## config.mk

```make
export PLATFORM = ihp-sg13g2
export DESIGN_NAME = tog_event_decoder
export DESIGN_NICKNAME = d
export VERILOG_FILES = /design/src/rtl/tog_event_pkg.sv /design/src/rtl/tog_filter.sv /design/src/rtl/tog_event_decoder.sv
export SDC_FILE = /design/constraint.sdc
export NUM_CORES = 1
export LEC_CHECK = 0
export BUFFER_PORTS_ARGS = -buffer_cell sg13g2_buf_2
export CORE_AREA = 20 20 83 86
export CTS_CLUSTER_SIZE = 7
export DETAILED_ROUTE_END_ITERATION = 10
export DIE_AREA = 0 0 103 106
export GPL_TIMING_DRIVEN = 0
export PLACE_DENSITY = 0.6
export SYNTH_ARGS = -nofsm -noshare
export SYNTH_HDL_FRONTEND = slang
export SYNTH_SLANG_ARGS = --single-unit
export TNS_END_PERCENT = 50
```

## constraint.sdc

```tcl
create_clock -name clk -period 2.07 [get_ports clk]
set_input_delay 0.414 -clock clk [delete_from_list [all_inputs] [get_ports clk]]
set_output_delay 0.414 -clock clk [all_outputs]
set_load 0.02 [all_outputs]
```

## src/rtl/tog_event_pkg.sv

```systemverilog
// Shared types and helpers for the toggle-event decoder.
package tog_event_pkg;

  typedef enum logic {
    STABLE  = 1'b0,
    QUALIFY = 1'b1
  } filt_state_e;

  localparam int FILT_CNT_W = 4;

  function automatic int unsigned sat_val(input int unsigned w);
    return (32'd1 << w) - 32'd1;
  endfunction

endpackage

```

## src/rtl/tog_filter.sv

```systemverilog
// Glitch filter that turns each qualified level change of tog_in into one accept pulse.
// Optional input synchronizer selected by TOG_EVENT_DECODER_SYNC_EN.
//
// state   | meaning
// STABLE  | input matches ref_lvl, waiting for a change
// QUALIFY | input differs, counting consecutive differing samples
module tog_filter
  import tog_event_pkg::*;
#(
  parameter int FILT_LEN = 2
) (
  input  logic clk,
  input  logic rst,
  input  logic tog_in,
  output logic accept,
  output logic glitch_det
);

  localparam logic [FILT_CNT_W-1:0] LEN_C = FILT_CNT_W'(FILT_LEN);

  logic samp;

`ifdef TOG_EVENT_DECODER_SYNC_EN
  logic [1:0] sync_q;

  always_ff @(posedge clk) begin
    if (rst) sync_q <= '0;
    else     sync_q <= {sync_q[0], tog_in};
  end

  assign samp = sync_q[1];
`else
  assign samp = tog_in;
`endif

  filt_state_e           state_q, state_d;
  logic                  ref_q, ref_d;
  logic [FILT_CNT_W-1:0] cnt_q, cnt_d;

  always_ff @(posedge clk) begin
    if (rst) begin
      state_q <= STABLE;
      ref_q   <= 1'b0;
      cnt_q   <= '0;
    end else begin
      state_q <= state_d;
      ref_q   <= ref_d;
      cnt_q   <= cnt_d;
    end
  end

  always_comb begin
    state_d    = state_q;
    ref_d      = ref_q;
    cnt_d      = cnt_q;
    accept     = 1'b0;
    glitch_det = 1'b0;
    case (state_q)
      STABLE: begin
        if (samp != ref_q) begin
          if (FILT_LEN == 1) begin
            accept = 1'b1;
            ref_d  = ~ref_q;
          end else begin
            state_d = QUALIFY;
            cnt_d   = FILT_CNT_W'(1);
          end
        end
      end
      QUALIFY: begin
        if (samp == ref_q) begin
          state_d    = STABLE;
          cnt_d      = '0;
          glitch_det = 1'b1;
        end else if (cnt_q + FILT_CNT_W'(1) == LEN_C) begin
          accept  = 1'b1;
          ref_d   = ~ref_q;
          state_d = STABLE;
          cnt_d   = '0;
        end else begin
          cnt_d = cnt_q + FILT_CNT_W'(1);
        end
      end
      default: state_d = STABLE;
    endcase
  end

endmodule

```

## src/rtl/tog_event_decoder.sv

```systemverilog
// Toggle-line event decoder: filter, saturating pending counter, sticky flags, valid/ready.
// Define TOG_EVENT_DECODER_SYNC_EN to add a 2-flop input synchronizer in front of the filter.
module tog_event_decoder
  import tog_event_pkg::*;
#(
  parameter int FILT_LEN = 2,
  parameter int CNT_W    = 4
) (
  input  logic             clk,
  input  logic             rst,
  input  logic             tog_in,
  output logic             ev_valid,
  input  logic             ev_ready,
  output logic [CNT_W-1:0] pending,
  output logic             ovf,
  output logic             glitch,
  input  logic             flag_clr
);

  localparam logic [CNT_W-1:0] PEND_MAX = CNT_W'(sat_val(CNT_W));

  logic             accept, glitch_det, take;
  logic [CNT_W-1:0] pending_q, pending_d;
  logic             ovf_q, ovf_d;
  logic             glitch_q, glitch_d;

  tog_filter #(
    .FILT_LEN (FILT_LEN)
  ) u_filter (
    .clk        (clk),
    .rst        (rst),
    .tog_in     (tog_in),
    .accept     (accept),
    .glitch_det (glitch_det)
  );

  assign take = (pending_q != '0) && ev_ready;

  always_comb begin
    pending_d = pending_q;
    ovf_d     = ovf_q & ~flag_clr;
    glitch_d  = (glitch_q & ~flag_clr) | glitch_det;
    if (accept && !take) begin
      // At saturation the event is dropped; the filter has already realigned ref_lvl.
      if (pending_q == PEND_MAX) ovf_d = 1'b1;
      else                       pending_d = pending_q + 1'b1;
    end else if (take && !accept) begin
      pending_d = pending_q - 1'b1;
    end
  end

  always_ff @(posedge clk) begin
    if (rst) begin
      pending_q <= '0;
      ovf_q     <= 1'b0;
      glitch_q  <= 1'b0;
    end else begin
      pending_q <= pending_d;
      ovf_q     <= ovf_d;
      glitch_q  <= glitch_d;
    end
  end

  assign ev_valid = (pending_q != '0);
  assign pending  = pending_q;
  assign ovf      = ovf_q;
  assign glitch   = glitch_q;

endmodule

```

==> metrics, run 1 <==
max-fanout violation count=0; hold path start=glitch; final setup TNS=0 ns; DRC viols=0; share of cells above drive strength 1=0.159; final hold vios=0; endpoint type of the worst setup path=output port; cts bufs inserted=3; sequential cell area=588 sq um; Synth Warn #=1; Initial Util=0.361; fillers=248; final worst-path cycle share=0.667; Worst Tran Pin Value=0.183 ns; # IOs=12; unrepaired setup endpoints after global routing=false; CTS tree=done; Post-Syn Instances=85; Required @ worst endpoint=1.66 ns; Tmin final=1.38 ns; pre-CTS setup slack=0.689 ns; routed wire length=2170 um; Port-buffer cells=10; slowest stage delay, CP=0.26 ns; Setup Viol. Count Final=0; Worst IR Drop VDD=2370 uV; R2R cell count=7; first-pass GRT wire length=3620 um; cts hold-fix bufs=0; initial antenna violation count=0; Max-Cap Viols=0; most frequent cells in the layout=13 x buf_2, 12 x dfrbpq_1, 12 x tiehi, 11 x nor2_1, 10 x a21oi_1; P&R area growth vs syn=16.7%; Multi-input gate area=668 sq um; Cell Area, Synth=0.00136 sq mm; Reg2Reg Launch Point=pending[1]; DP HPWL=1670 um; Final Total Pwr=743 uW; total gr overflow=0; H-tree depth=1; flops & latches, synth=12; crit path DAT=0.97 ns; clock skew=0.00202 ns; Max Slew Vio Count=0; gr usage total=0.0302; CP Launch Type=register; Worst slew margin=0.927; sequential share of the synthesized area=0.432; Lkg Pwr=140 nW; top_reg_cell synth=dfrbpq_1; pwr dens=468 mW/mm^2; Worst-path clk slew=0.07 ns; Placer Congestion=0.489; RR Endpoint=pending[3]; Hold Crit Class=register to register; CTS sink count=12; Final ANT Viol Nets=0; DRT iter0 DRCs=29; PostCTS Resize Cnt=0; slowest CP cell=or4_1; outcome=finished clean; core box area=0.00377 sq mm; Synth Area per Inst=16.0 sq um; PnR worst setup slack=0.689 ns; WP buf/inv=3; postcts setup bufs=0; WHS Path Cells=2; Synth cell types=27; top cell family by delay on the critical path=buffers and inverters; f_max=0.724 GHz; largest net degree at the start of global routing=9; routed len/inst=19.2 um; R2R Setup Slk=0.84 ns; vias in the first global route=624; Design Area, Final=0.00159 sq mm; Cell Rows=16; largest fanout on the critical path=8; clock buffer depth=2; Via Count=616; WHS Endpoint=glitch; Area after DPL=0.00156 sq mm; crit-path cells=buf_8 -> buf_1 -> or4_1 -> buf_2; TritonRoute pass-1 iters=4; commonest non-fill, non-tap cell in the layout=buf_2; die width=103 um; WP depth=4; die height=106 um; post-DR vias/cell=5.45; Clock Latency Late Sink=0.17 ns; # Taps=0; Die Area=0.0109 sq mm; NumNets Final=120; # diodes=0; Setup CP Type=register to output port; CTS root buffer=buf_2
-- metal layers --
metal	up-vias	global-route usage	wire length, um
Metal3	8	0.0474	960
Metal2	256	0.0759	1160
Metal4	0	0.00184	44
Metal1	352	-	-
Metal5	-	0	0
-- sequential cells by signal, summed over array words and instances (netlist names) --
name              count
glitch                1
u_filter.ref_q        1
pending               4
u_filter.state_q      1
u_filter.cnt_q        4
ovf                   1
-- cells in the mapped netlist (3+ instances only) --
cell,count,area [sq um]
dfrbpq_1,12,588
and2_1,4,36.3
a21oi_1,10,90.7
xor2_1,3,43.5
nor2_1,11,79.8
nand3_1,4,36.3
xnor2_1,3,43.5
inv_1,4,21.8
o21ai_1,5,45.4
nand4_1,3,32.7
nand3b_1,3,38.1
-- power breakdown --
group          switching [mW]  internal (mW)
sequential             0.0245          0.359
clock                  0.0490         0.0292
combinational           0.141          0.140
-- per-stage QoR --
| stage | cells | util | hold slack [ns] |
|---|---|---|---|
| 6_report | 113 | 0.421 | 0.330 |
| 5_1_grt | 113 | 0.421 | 0.356 |
| 4_1_cts | 113 | 0.421 | 0.337 |
| 3_5_place_dp | 110 | 0.413 | 0.315 |
| 3_3_place_gp | 106 | 0.406 | 0.305 |
| 2_1_floorplan | 96 | - | 0.297 |
-- worst register-to-register path, stage by stage (launching register included) --
cell and delay [ns]:
dfrbpq_1 0.21, buf_8 0.08, buf_1 0.13, or4_1 0.26
and2_1 0.13, and2_1 0.10, a221oi_1 0.15, nor3_1 0.05
-- worst max-delay path by stage --
stage	startpoint	endpoint
after floorplan	tog_in	pending[2]
after global placement	tog_in	pending[3]
after detailed placement	tog_in	pending[1]
after CTS	pending[1]	ev_valid
after global routing	pending[1]	ev_valid
final	pending[1]	ev_valid
-- cells by family (layout without fill, tap and decap cells) --
| family | after synthesis | in the layout | share of synthesized area |
|---|---|---|---|
| buf+inv | 8 | 25 | 0.0720 |
| flops | 12 | 12 | 0.432 |
| compound gates | 19 | 19 | 0.137 |
| simple gates | 36 | 36 | 0.248 |
| xor+xnor | 6 | 6 | 0.0640 |
| mux | 3 | 3 | 0.0413 |
| other cells | 1 | 12 | 0.00533 |
-- area by class of cell --
class,instances,share of cell area
Sequential cell,12,0.370
Tie cell,12,0.0549
Inverter,4,0.0137
Multi-Input combinational cell,64,0.421
Clock buffer,3,0.0171
Buffer,4,0.0480
Timing Repair Buffer,14,0.0754
Power figures use the tool's default switching activity.
==> run 2, diff against run 1 <==
--- a/config.mk
+++ b/config.mk
@@ -11,7 +11,7 @@
 export DETAILED_ROUTE_END_ITERATION = 10
 export DIE_AREA = 0 0 103 106
 export GPL_TIMING_DRIVEN = 0
-export PLACE_DENSITY = 0.6
+export PLACE_DENSITY = 0.62
 export SYNTH_ARGS = -nofsm -noshare
 export SYNTH_HDL_FRONTEND = slang
 export SYNTH_SLANG_ARGS = --single-unit
==> constraint.sdc (replaced) <==
create_clock -name clk -period 1.1 [get_ports clk]
set_input_delay 0.22 -clock clk [delete_from_list [all_inputs] [get_ports clk]]
set_output_delay 0.22 -clock clk [all_outputs]
set_load 0.02 [all_outputs]
==> run 2 against run 1 <==
  * Final cell count rose by 3.5%
  * Routed wire length rose by 0.28%
  * Total power rose by 100%
  * First-iteration DRC count fell by 62%
  * Register-to-register slack got worse by 0.77 ns
  * Count of clock-buffer cells in the layout did not move
  * Sequential share of layout area fell by 1.5 points
  * Clock skew fell by 0.0014 ns
  * Via count rose by 3.4%
  * Cell area rose by 6.2%
  * Largest power group unchanged
==> metrics, run 2 (synthesis gave the netlist of run 1 again) <==
Switching Fraction=0.279 (-0.0101); R2R Setup Slk=0.07 ns (-0.77 ns); Worst-path clk slew=0.07 ns (about the same); Worst IR Drop VDD=4370 uV (+84%); worst hold margin=0.178 ns (-0.153 ns); DR WL Metal3=1000 um (+4.2%); Max-Cap Viols=0 (unchanged); CTS root buffer=buf_2; routed wire length=2180 um (+0.28%); die width=103 um (unchanged); die height=106 um (unchanged); CP Launch Type=register; final hold vios=0 (unchanged); Psw=418 uW (+95%); largest net degree at the start of global routing=9 (unchanged); cts bufs inserted=3 (unchanged); Die Area=0.0109 sq mm (unchanged); Lkg Pwr=136 nW (-3.0%); Metal2 WL=1180 um (+0.95%); DRC viols=0 (unchanged); core box area=0.00377 sq mm (unchanged); outcome=finished clean; most frequent cells in the layout=13 x buf_2, 12 x tiehi, 10 x a21oi_1, 9 x nor2_1; TritonRoute pass-1 iters=3 (-1); endpoint type of the worst setup path=register; P&R area growth vs syn=23.9%; vias in the first global route=661 (+5.9%); H-tree depth=1 (unchanged); pwr dens=889 mW/mm^2 (+90%); clock buffer depth=2 (unchanged); share of cells above drive strength 1=0.256 (+0.0971); CTS sink count=12 (unchanged); unrepaired setup endpoints after global routing=false; gr usage total=0.0310 (+0.000867); combinational share of power=0.411 (+0.032); f_max=0.971 GHz; Initial Util=0.361 (unchanged); largest fanout on the critical path=8 (unchanged); Required @ worst endpoint=1.15 ns (-0.51 ns); RR Endpoint=pending[3]; commonest non-fill, non-tap cell in the layout=buf_2; Hold Crit Class=input pin to register; max-fanout violation count=0 (unchanged); Worst Tran Pin Value=0.166 ns (-0.0173 ns); crit path DAT=1.08 ns (+0.11 ns); Metal4 wire length=0 um (-100%); total gr overflow=0 (unchanged); Setup Viol. Count Final=0 (unchanged); WHS Path Cells=2 (unchanged); # Taps=0 (unchanged); slowest CP cell=dfrbpq_2; crit-path cells=buf_8 -> or4_1 -> and2_2 -> and2_1 -> a221oi_1 -> nor3_1; first-pass GRT wire length=3690 um (+1.8%); Clock Latency Late Sink=0.17 ns (about the same); Reg2Reg Launch Point=pending[2]; PnR worst setup slack=0.0705 ns (-0.619 ns); routed len/inst=18.6 um (-3.2%); initial antenna violation count=0 (unchanged); Worst slew margin=0.934 (+0.00688); clock skew=0.000630 ns (-0.00139 ns); CTS tree=done; WHS Endpoint=u_filter.cnt_q[2]; # IOs=12 (unchanged); cts hold-fix bufs=0 (unchanged); Internal Pwr Total=1.08 mW (+100%); DP HPWL=1660 um (-0.76%); Max Slew Vio Count=0 (unchanged); final worst-path cycle share=0.936; Port-buffer cells=10 (unchanged); Placer Congestion=0.477 (-2.6%); NumNets Final=124 (+3.3%); Cell Rows=16 (unchanged); hold path start=rst; fillers=249 (+0.40%); post-DR vias/cell=5.44 (-0.13%); Setup CP Type=register to register; DRT iter0 DRCs=11 (-62%); Tmin final=1.03 ns; Clk pwr share=0.094 (-0.011); slowest stage delay, CP=0.21 ns (-0.05 ns); # diodes=0 (unchanged); R2R cell count=6 (-1); Final ANT Viol Nets=0 (unchanged); register share of total power=0.495 (-0.021); Via Count=637 (+3.4%); pre-CTS setup slack=-0.102 ns (-0.791 ns)
==> run 2: how the worst max path moves through the flow <==
| stage | from | to | slack [ns] | depth (start not counted) |
|---|---|---|---|---|
| finish | pending[2] | pending[3] | 0.07 | 6 |
| global route | pending[1] | pending[3] | 0.001 | 6 |
| CTS | pending[1] | pending[3] | -0.01 | 7 |
| detailed placement | tog_in | pending[3] | -0.10 | 7 |
| global placement | tog_in | pending[3] | -0.08 | 7 |
| floorplan | pending[1] | pending[3] | 0.0003 | 6 |
==> run 2: power groups by stage <==
stage          clock [mW]  sequential (mW)  combinational [mW]
3_5_place_dp            0            0.732               0.541
3_3_place_gp            0            0.746               0.500
4_1_cts             0.151            0.723               0.568
5_1_grt             0.170            0.748               0.675
6_report            0.141            0.742               0.617
2_1_floorplan           0            0.768               0.354
==> run 2: metal layers <==
layer / vias to the layer above / part of all wire / global-route usage
Metal5: - / 0 / 0
Metal4: 0 / 0 / 0
Metal3: 0 / 0.46 / 0.0527
Metal2: 276 / 0.54 / 0.0745
Metal1: 361 / - / -
==> run 2: final cells by class <==
class                      count  area (sq um)  area share
buffer                         3          52.6      0.0312
clock buffer                   3          27.2      0.0161
inverter                       4          21.8      0.0129
multi-input combinational     64           680       0.404
sequential                    12           599       0.355
tie                           12          87.1      0.0517
timing repair buffer          19           218       0.129
==> run 2: timing repair <==
item                       in CTS  in global routing
setup buffers                   2                  3
pin swaps                       4                  5
resized for setup               4                 14
hold endpoints to repair        0                  0
setup endpoints to repair       6                  6
==> run 2: critical path: cells and delay by family, from the launching register on <==
| family | cells | cell delay, ns |
|---|---|---|
| flip-flops | 1 | 0.21 |
| AND/OR/NAND/NOR | 4 | 0.47 |
| AO/OA/AOI/OAI | 1 | 0.16 |
| buffers and inverters | 1 | 0.08 |
==> run 2: stage by stage <==
stage / setup TNS (ns) / instances / util / total power [mW] / instance area [sq um]
2_1_floorplan: 0 / 96 / - / 1.12 / 1440
3_3_place_gp: -0.290 / 106 / 0.406 / 1.25 / 1530
3_5_place_dp: -0.391 / 110 / 0.414 / 1.27 / 1560
4_1_cts: -0.0187 / 115 / 0.428 / 1.44 / 1610
5_1_grt: 0 / 117 / 0.447 / 1.59 / 1690
6_report: 0 / 117 / 0.447 / 1.50 / 1690
==> run 3, diff against run 2 <==
--- a/config.mk
+++ b/config.mk
@@ -11,7 +11,8 @@
 export DETAILED_ROUTE_END_ITERATION = 10
 export DIE_AREA = 0 0 103 106
 export GPL_TIMING_DRIVEN = 0
-export PLACE_DENSITY = 0.62
+export PLACE_DENSITY = 0.58
+export RECOVER_POWER = 50
 export SYNTH_ARGS = -nofsm -noshare
 export SYNTH_HDL_FRONTEND = slang
 export SYNTH_SLANG_ARGS = --single-unit
==> run 3 against run 2 <==
  * Die area did not move
  * Flip-flop and latch count did not move
  * Final cell count rose by 1.7%
  * Worst hold slack improved by 0.0054 ns
  * Sequential share of layout area rose by 0.35 points
  * Clock skew rose by 0.0035 ns
  * First-iteration DRC count rose by 9.1%
  * Via count rose by 1.6%
  * Register-to-register slack got worse by 0.04 ns
  * Clock power barely moved
  * Cell area fell by 0.97%
  * Routed wire length rose by 7.3%
==> metrics, run 3 (synthesis gave the netlist of run 1 again) <==
outcome=finished clean; pre-CTS setup slack=-0.0931 ns (+0.00934 ns); cts hold-fix bufs=0 (unchanged); NumNets Final=126 (+1.6%); CTS tree=done; Metal4 wire length=13 um (+13 um); WHS Endpoint=u_filter.cnt_q[2]; DR WL Metal3=1060 um (+6.0%); clock buffer depth=2 (unchanged); core box area=0.00377 sq mm (unchanged); Layout Utilization=0.442 (-0.00433); Worst slew margin=0.935 (+0.00162); commonest non-fill, non-tap cell in the layout=buf_2; Reg2Reg Launch Point=pending[2]; most frequent cells in the layout=14 x buf_2, 12 x tiehi, 10 x a21oi_1, 10 x nor2_1, 8 x buf_1; Worst IR Drop VDD=7290 uV (+67%); final setup TNS=0 ns (unchanged); gr usage total=0.0316 (+0.000578); final hold vios=0 (unchanged); Max Slew Vio Count=0 (unchanged); Via Count=647 (+1.6%); total gr overflow=0 (unchanged); CP Launch Type=register; initial antenna violation count=0 (unchanged); largest net degree at the start of global routing=9 (unchanged); hold path start=rst; max-fanout violation count=0 (unchanged); crit path DAT=1.11 ns (+0.03 ns); RR Endpoint=pending[3]; DRC viols=0 (unchanged); CTS root buffer=buf_2; share of cells above drive strength 1=0.244 (-0.0127); largest fanout on the critical path=5 (-3); # diodes=0 (unchanged); Critical path origin=pending[2]; Placer Congestion=0.494 (+3.6%); post-DR vias/cell=5.44 (-0.14%); R2R cell count=6 (unchanged); Setup Viol. Count Final=0 (unchanged); die width=103 um (unchanged); R2R Setup Slk=0.03 ns (-0.04 ns); final worst-path cycle share=0.969 (+0.0327); routed len/inst=19.6 um (+5.5%); Final ANT Viol Nets=0 (unchanged); Die Area=0.0109 sq mm (unchanged); first-pass GRT wire length=3830 um (+3.9%); Final Total Pwr=1.49 mW (-0.68%); post-route insts no fill=119 (+1.7%); f_max=0.939 GHz (-3.4%); Max-Cap Viols=0 (unchanged); Design Area, Final=0.00167 sq mm (-0.97%); H-tree depth=1 (unchanged); Required @ worst endpoint=1.15 ns (about the same); worst hold margin=0.183 ns (+0.00536 ns); routed wire length=2330 um (+7.3%); Worst Tran Pin Value=0.162 ns (-0.00407 ns); Clock Latency Late Sink=0.17 ns (about the same); Port-buffer cells=10 (unchanged); Initial Util=0.361 (unchanged); cts bufs inserted=3 (unchanged); WHS Path Cells=2 (unchanged); pwr dens=892 mW/mm^2 (+0.29%); dpl cells=110 (unchanged); # IOs=12 (unchanged); DRT iter0 DRCs=12 (+1); P&R area growth vs syn=22.7%; Cell Rows=16 (unchanged); # Taps=0 (unchanged); DP HPWL=1780 um (+7.3%); clock skew=0.00411 ns (+0.00348 ns); Metal2 WL=1260 um (+7.1%); Hold Crit Class=input pin to register; Setup CP Type=register to register; Tmin final=1.07 ns (+0.0360 ns); die height=106 um (unchanged); endpoint type of the worst setup path=register; PnR worst setup slack=0.0345 ns (-0.0360 ns); TritonRoute pass-1 iters=4 (+1); vias in the first global route=674 (+2.0%); Lkg Pwr=136 nW (-0.30%); CTS sink count=12 (unchanged); Worst-path clk slew=0.06 ns (about the same); Area after DPL=0.00156 sq mm (unchanged)
==> run 3: cell count changes in the layout (fill, tap and decap cells not counted), sizes merged <==
cell / previous run / this run
buf: 25 / 27
==> run 3: critical path, stage by stage (launching register included) <==
cell      delay [ns]
dfrbpq_2        0.20
buf_8           0.08
or4_1           0.23
and2_2          0.13
and2_1          0.09
a221oi_1        0.17
nor3_1          0.06
==> run 3: layout make-up <==
type | count | area, sq um
clock buffer | 3 | 27.2
inverter | 4 | 21.8
buffer | 3 | 52.6
timing repair buffer | 21 | 205
tie | 12 | 87.1
multi-input combinational | 64 | 677
sequential | 12 | 599
fill | 255 | 2100
==> run 3: timing repair <==
| action | in CTS | in global routing |
|---|---|---|
| gates cloned | 0 | 0 |
| resized for setup | 4 | 11 |
| endpoints found under the setup margin | 6 | 7 |
| endpoints found under the hold margin | 0 | 0 |
| pin swaps | 5 | 5 |
| setup buffers | 2 | 5 |
==> run 3: worst max-delay path by stage <==
stage | to | slack (ns)
after detailed placement | pending[3] | -0.09
final | pending[3] | 0.03
after floorplan | pending[3] | 0.0003
after CTS | pending[1] | -0.01
after global placement | pending[3] | -0.09
after global routing | pending[1] | -0.03
==> run 3: report_power, final <==
group | internal, mW | switching, mW | total, mW
clock network | 0.0547 | 0.0862 | 0.141
registers | 0.688 | 0.0489 | 0.737
logic | 0.314 | 0.297 | 0.611
==> run 3: routing by layer <==
metal,track usage,share of wire
Metal2,0.0740,0.54
Metal5,0,0
Metal3,0.0550,0.45
Metal4,0,0.0056
